===== config.mk =====
export PLATFORM = ihp-sg13g2
export DESIGN_NAME = instr_fetch_stage
export DESIGN_NICKNAME = d
export VERILOG_FILES = /design/src/rtl/instr_fetch_stage.sv
export SDC_FILE = /design/constraint.sdc
export NUM_CORES = 2
export LEC_CHECK = 0
export BUFFER_PORTS_ARGS = -buffer_cell sg13g2_buf_1
export CAP_MARGIN = 20
export CORE_ASPECT_RATIO = 1.25
export CORE_MARGIN = 20
export CORE_UTILIZATION = 30
export CTS_BUF_LIST = sg13g2_buf_4
export DETAILED_ROUTE_END_ITERATION = 7
export SLEW_MARGIN = 20
export SYNTH_ARGS = -nofsm -noshare
export SYNTH_HDL_FRONTEND = slang
export SYNTH_SLANG_ARGS = --single-unit

===== constraint.sdc =====
create_clock -name clk -period 3.25 [get_ports clk]
set_clock_uncertainty 0.05 [all_clocks]
set_input_delay 0.65 -clock clk [delete_from_list [all_inputs] [get_ports clk]]
set_output_delay 0.65 -clock clk [all_outputs]
set_load 0.05 [all_outputs]

===== src/rtl/instr_fetch_stage.sv =====
// Instruction fetch stage: host-loaded program memory, PC sequencer,
// stall bubbles and a trailing NOP drain before signalling done.
module instr_fetch_stage #(
  parameter int          DEPTH        = 64,
  parameter int          AW           = 6,
  parameter logic [31:0] NOP          = 32'h0000_0000,
  parameter int          DRAIN_CYCLES = 3
) (
  input  logic          clk,
  input  logic          rst,
  input  logic          load_en,
  input  logic [AW-1:0] load_addr,
  input  logic [31:0]   load_data,
  input  logic [AW:0]   prog_len,
  input  logic          start,
  input  logic          stall,
  output logic [31:0]   instr_out,
  output logic          instr_valid,
  output logic [AW-1:0] pc,
  output logic          busy,
  output logic          done
);

  typedef enum logic [1:0] {
    IDLE,
    RUN,
    DRAIN,
    DONE
  } state_e;

  localparam int CW = $clog2(DRAIN_CYCLES + 2);
  localparam logic [AW:0]   DEPTH_L = (AW+1)'(DEPTH);
  localparam logic [CW-1:0] DRAIN_L = CW'(DRAIN_CYCLES);

  state_e        state_q, state_d;
  logic [AW-1:0] pc_q, pc_d;
  logic [AW:0]   len_q, len_d;
  logic [CW-1:0] cnt_q, cnt_d;
  logic [31:0]   instr_q, instr_d;
  logic          valid_q, valid_d;
  logic          idle_like;
  logic          last;

  logic [31:0] mem_q [DEPTH];

  assign idle_like = (state_q == IDLE) || (state_q == DONE);
  assign last      = ({1'b0, pc_q} == (len_q - (AW+1)'(1)));

  // Program memory is deliberately outside the reset domain
  always_ff @(posedge clk) begin
    if (load_en && idle_like) begin
      mem_q[load_addr] <= load_data;
    end
  end

  always_comb begin
    state_d = state_q;
    pc_d    = pc_q;
    len_d   = len_q;
    cnt_d   = cnt_q;
    instr_d = NOP;
    valid_d = 1'b0;
    unique case (state_q)
      IDLE, DONE: begin
        if (start) begin
          len_d   = (prog_len > DEPTH_L) ? DEPTH_L : prog_len;
          pc_d    = '0;
          state_d = (prog_len == '0) ? DONE : RUN;
        end
      end
      RUN: begin
        if (!stall) begin
          instr_d = mem_q[pc_q];
          valid_d = 1'b1;
          if (last) begin
            pc_d    = '0;
            cnt_d   = DRAIN_L;
            state_d = (DRAIN_CYCLES == 0) ? DONE : DRAIN;
          end else begin
            pc_d = pc_q + AW'(1);
          end
        end
      end
      DRAIN: begin
        cnt_d = cnt_q - CW'(1);
        if (cnt_q <= CW'(1)) begin
          state_d = DONE;
        end
      end
      default: begin
        state_d = IDLE;
      end
    endcase
  end

  always_ff @(posedge clk or posedge rst) begin
    if (rst) begin
      state_q <= IDLE;
      pc_q    <= '0;
      len_q   <= '0;
      cnt_q   <= '0;
      instr_q <= NOP;
      valid_q <= 1'b0;
    end else begin
      state_q <= state_d;
      pc_q    <= pc_d;
      len_q   <= len_d;
      cnt_q   <= cnt_d;
      instr_q <= instr_d;
      valid_q <= valid_d;
    end
  end

  assign instr_out   = instr_q;
  assign instr_valid = valid_q;
  assign pc          = pc_q;
  assign busy        = (state_q == RUN) || (state_q == DRAIN);
  assign done        = (state_q == DONE);

endmodule


==> impl_metrics.json <==
{
  "power.density_nw_per_um2": 343,
  "initial_core_util_pct": 30.2,
  "post-cts-setup-buffers": 0,
  "core_ar_um2": 603000,
  "cts_max_level": 6,
  "vias": 59157,
  "layout-drive-gt1-share_pct": 9.18,
  "place.port_buffers": 90,
  "worst_r2r_path_depth": 10,
  "detail_route.vias_per_cell": 6.19,
  "worstSetupEndpointType": "flip-flop",
  "setup_slack_at_placement_ns": 0.343,
  "syn-cell-area_um2": 182000,
  "critPathRequiredTime_ns": 3.68,
  "path_cells": "buf_8, buf_1, nor2_2, buf_2, nand3_1, and4_1, a21o_1, o21ai_1, buf_1, nand3_1",
  "grt_antenna_before_repair": 20,
  "yosysWarningCount": 1,
  "total_switching_power_w": 0.0154,
  "routed-wl-metal4_um": 8110,
  "finalCritPeriodShare_pct": 85.9,
  "sw_frac_of_total_pct": 22.2,
  "cts_tree": "done",
  "die_height_um": 911,
  "timing_max_transition_violations_final": 0,
  "ir_worst_vdd_uv": 8280,
  "cts_inserted_buffers": 426,
  "setup-tns-final_ns": 0,
  "syn_to_final_growth_pct": 10.6,
  "synth.ff_latch_count": 2099,
  "route.detailed.wl_per_inst_um": 41.6,
  "worst-setup-path-type": "flip-flop to flip-flop",
  "cp-startpoint": "pc[1]$_DFFE_PP0P_",
  "p_int_w": 0.0538,
  "synth_sequential_area_ratio_pct": 56.5,
  "sequential_power_share_pct": 58.0,
  "finalHoldViolations": 0,
  "worstHoldPathCells": 4,
  "highest_layer": "Metal5",
  "timing.critical_path.slowest_stage_cell": "sg13g2_nor2_2",
  "finalWirelength_um": 398000,
  "cts_hold_buffers": 6,
  "place.detailed.hpwl_um": 301000,
  "critPathMaxStageDelay_ns": 0.46,
  "period_minus_slack_ns": 2.79,
  "hold_class": "input pin to flip-flop",
  "wl_metal3_um": 170000,
  "critPathMaxFanout": 8,
  "design.portCount": 91,
  "fp.dieW_um": 737,
  "hold_start": "stall",
  "syn_inst": 6491,
  "synth.avg_cell_area_um2": 28.1,
  "drt_pass1_iterations": 5,
  "max_freq_mhz": 358,
  "clk_path_buf_depth": 4,
  "vias_in_the_first_global_route": 63771,
  "report.final.setup_viol": 0,
  "yosys.cell_types.count": 38,
  "outcome": "finished, final reports clean",
  "cap_viol_max_count": 0,
  "placement_row_count": 229,
  "layout_common_cells": "sg13g2_mux2_1 (2104), sg13g2_dfrbpq_1 (2099), sg13g2_tiehi (2048)",
  "die_area_um2": 671000,
  "synth_top_flop_cell": "sg13g2_dfrbpq_1",
  "final_net_count": 9338,
  "worst_setup_hold_path_clk_slew_ns": 0.05,
  "layout.cells.most_common": "sg13g2_mux2_1",
  "postCtsResizedCells": 0,
  "n_tap_cell": 0,
  "grt_start_max_net_pins": 9,
  "cts_root_buffer": "sg13g2_buf_4",
  "fin_ws_ns": 0.457,
  "wire_length_of_the_first_global_routing_pass_um": 562000,
  "least_margin_pin_slew_ns": 0.689,
  "static-leakage-power_nw": 26100,
  "share_clk_of_total_power_pct": 17.5,
  "detail_route.wirelength.metal2_um": 219000,
  "regToRegSetupSlack_ns": 0.46,
  "comb_power_share_pct": 24.5,
  "grt-ovfl-total": 0,
  "rsz0062_at_grt": "no",
  "groute.usage.overall_pct": 7.34,
  "startpoint_type": "flip-flop",
  "cts.sink_count": 2099,
  "worst_r2r_endpoint": "instr_out[17]$_DFF_PP0_",
  "clock_latency_at_the_later_pin_of_the_worst_skew_pair_ns": 0.73,
  "ant_nets": 0,
  "slew_headroom_pct": 72.5,
  "max_fanout_violation_count": 0,
  "first_iter_violations": 2948,
  "worst_r2r_startpoint": "pc[1]$_DFFE_PP0P_",
  "worstHoldEndpoint": "state_q[1]$_DFFE_PP0P_",
  "drt_drc_violations_left": 0,
  "finalWeightedCongestion": 0.471,
  "worst_ep_arrival_time_ns": 3.23
}
[metrics by stage]
stage | total power (W) | utilization (%) | hold slack (ns) | cell area [um^2] | cells
5_1_grt | 0.0713 | 33.4 | 0.00888 | 201000 | 9553
2_1_floorplan | 0.0535 | - | 0.230 | 197000 | 8538
4_1_cts | 0.0691 | 33.4 | 0.0323 | 201000 | 9548
3_3_place_gp | 0.0573 | 32.0 | 0.247 | 193000 | 8851
6_report | 0.0692 | 33.4 | 0.191 | 201000 | 9555
3_5_place_dp | 0.0575 | 32.0 | 0.257 | 193000 | 8851
[Yosys cell counts (12+ instances only)]
cell | count | area [um^2]
sg13g2_a21o_1 | 32 | 406
sg13g2_a21oi_1 | 44 | 399
sg13g2_a221oi_1 | 31 | 450
sg13g2_a22oi_1 | 126 | 1370
sg13g2_and2_1 | 19 | 172
sg13g2_and4_1 | 13 | 189
sg13g2_buf_1 | 288 | 2090
sg13g2_buf_16 | 97 | 4400
sg13g2_buf_2 | 95 | 862
sg13g2_buf_4 | 123 | 1790
sg13g2_buf_8 | 171 | 4030
sg13g2_dfrbpq_1 | 2099 | 103000
sg13g2_inv_1 | 14 | 76.2
sg13g2_mux2_1 | 2104 | 38200
sg13g2_mux4_1 | 474 | 18100
sg13g2_nand2_1 | 127 | 922
sg13g2_nand2_2 | 21 | 229
sg13g2_nand2b_1 | 136 | 1230
sg13g2_nand3_1 | 102 | 925
sg13g2_nor2_1 | 74 | 537
sg13g2_nor2_2 | 39 | 425
sg13g2_nor2b_1 | 35 | 318
sg13g2_nor3_1 | 26 | 236
sg13g2_nor4_1 | 12 | 131
sg13g2_o21ai_1 | 130 | 1180
sg13g2_or3_1 | 15 | 191
[power by group through the flow]
stage	Combinational [W]	Clock (W)	Sequential, W
2_1_floorplan	0.0132	0	0.0403
3_3_place_gp	0.0168	0	0.0405
3_5_place_dp	0.0169	0	0.0406
4_1_cts	0.0170	0.0120	0.0401
5_1_grt	0.0179	0.0131	0.0403
6_report	0.0170	0.0121	0.0401
[per-layer routing]
layer	vias up	GRT usage [%]
Metal1	29707	-
Metal2	28488	18.4
Metal3	928	11.5
Metal4	34	0.144
Metal5	-	0.0194
[worst max path at each step]
stage	slack, ns	to	cells after the start
final	0.46	instr_out[17]$_DFF_PP0_	10
after global routing	0.23	instr_out[17]$_DFF_PP0_	10
after CTS	0.35	instr_out[17]$_DFF_PP0_	10
after detailed placement	0.34	instr_out[17]$_DFF_PP0_	10
after global placement	0.37	instr_out[17]$_DFF_PP0_	10
after floorplan	1.45	cnt_q[0]$_DFFE_PP0P_	1
[cell families (layout without fill, tap and decap cells)]
kind of cell	after synthesis	in the layout	share of synthesized area (%)
buffers and inverters	793	1806	7.29
xor gates and xnor gates	13	13	0.104
and+or+nand+nor	644	644	3.18
AOI/OAI and AO/OA	363	363	2.09
muxes	2578	2578	30.9
DFF	2099	2099	56.5
other	1	2052	0.00398
[area by class of cell]
| class | instances | area [um^2] |
|---|---|---|
| timing repair buffer | 1096 | 9470 |
| clock buffer | 457 | 6630 |
| antenna | 4 | 21.8 |
| multi-input combinational | 3598 | 66000 |
| clock inverter | 234 | 1440 |
| sequential | 2099 | 103000 |
| tie | 2048 | 14900 |
| inverter | 19 | 116 |
| fill | 37273 | 401000 |
[worst max-delay path: cells and delay by family (launching register included)]
kind	cells	cell delay [ns]
AO/OA/AOI/OAI	2	0.22
buffers and inverters	4	0.80
flip-flops	1	0.40
AND/OR/NAND/NOR	4	1.08
[sequential cells by signal (all words and copies together), names as in the netlist]
name / flops
state_q: 2
mem_q: 2048
cnt_q: 3
instr_out: 32
pc: 6
instr_valid: 1
len_q: 7
Note: power is estimated with default switching activity, not from simulation.
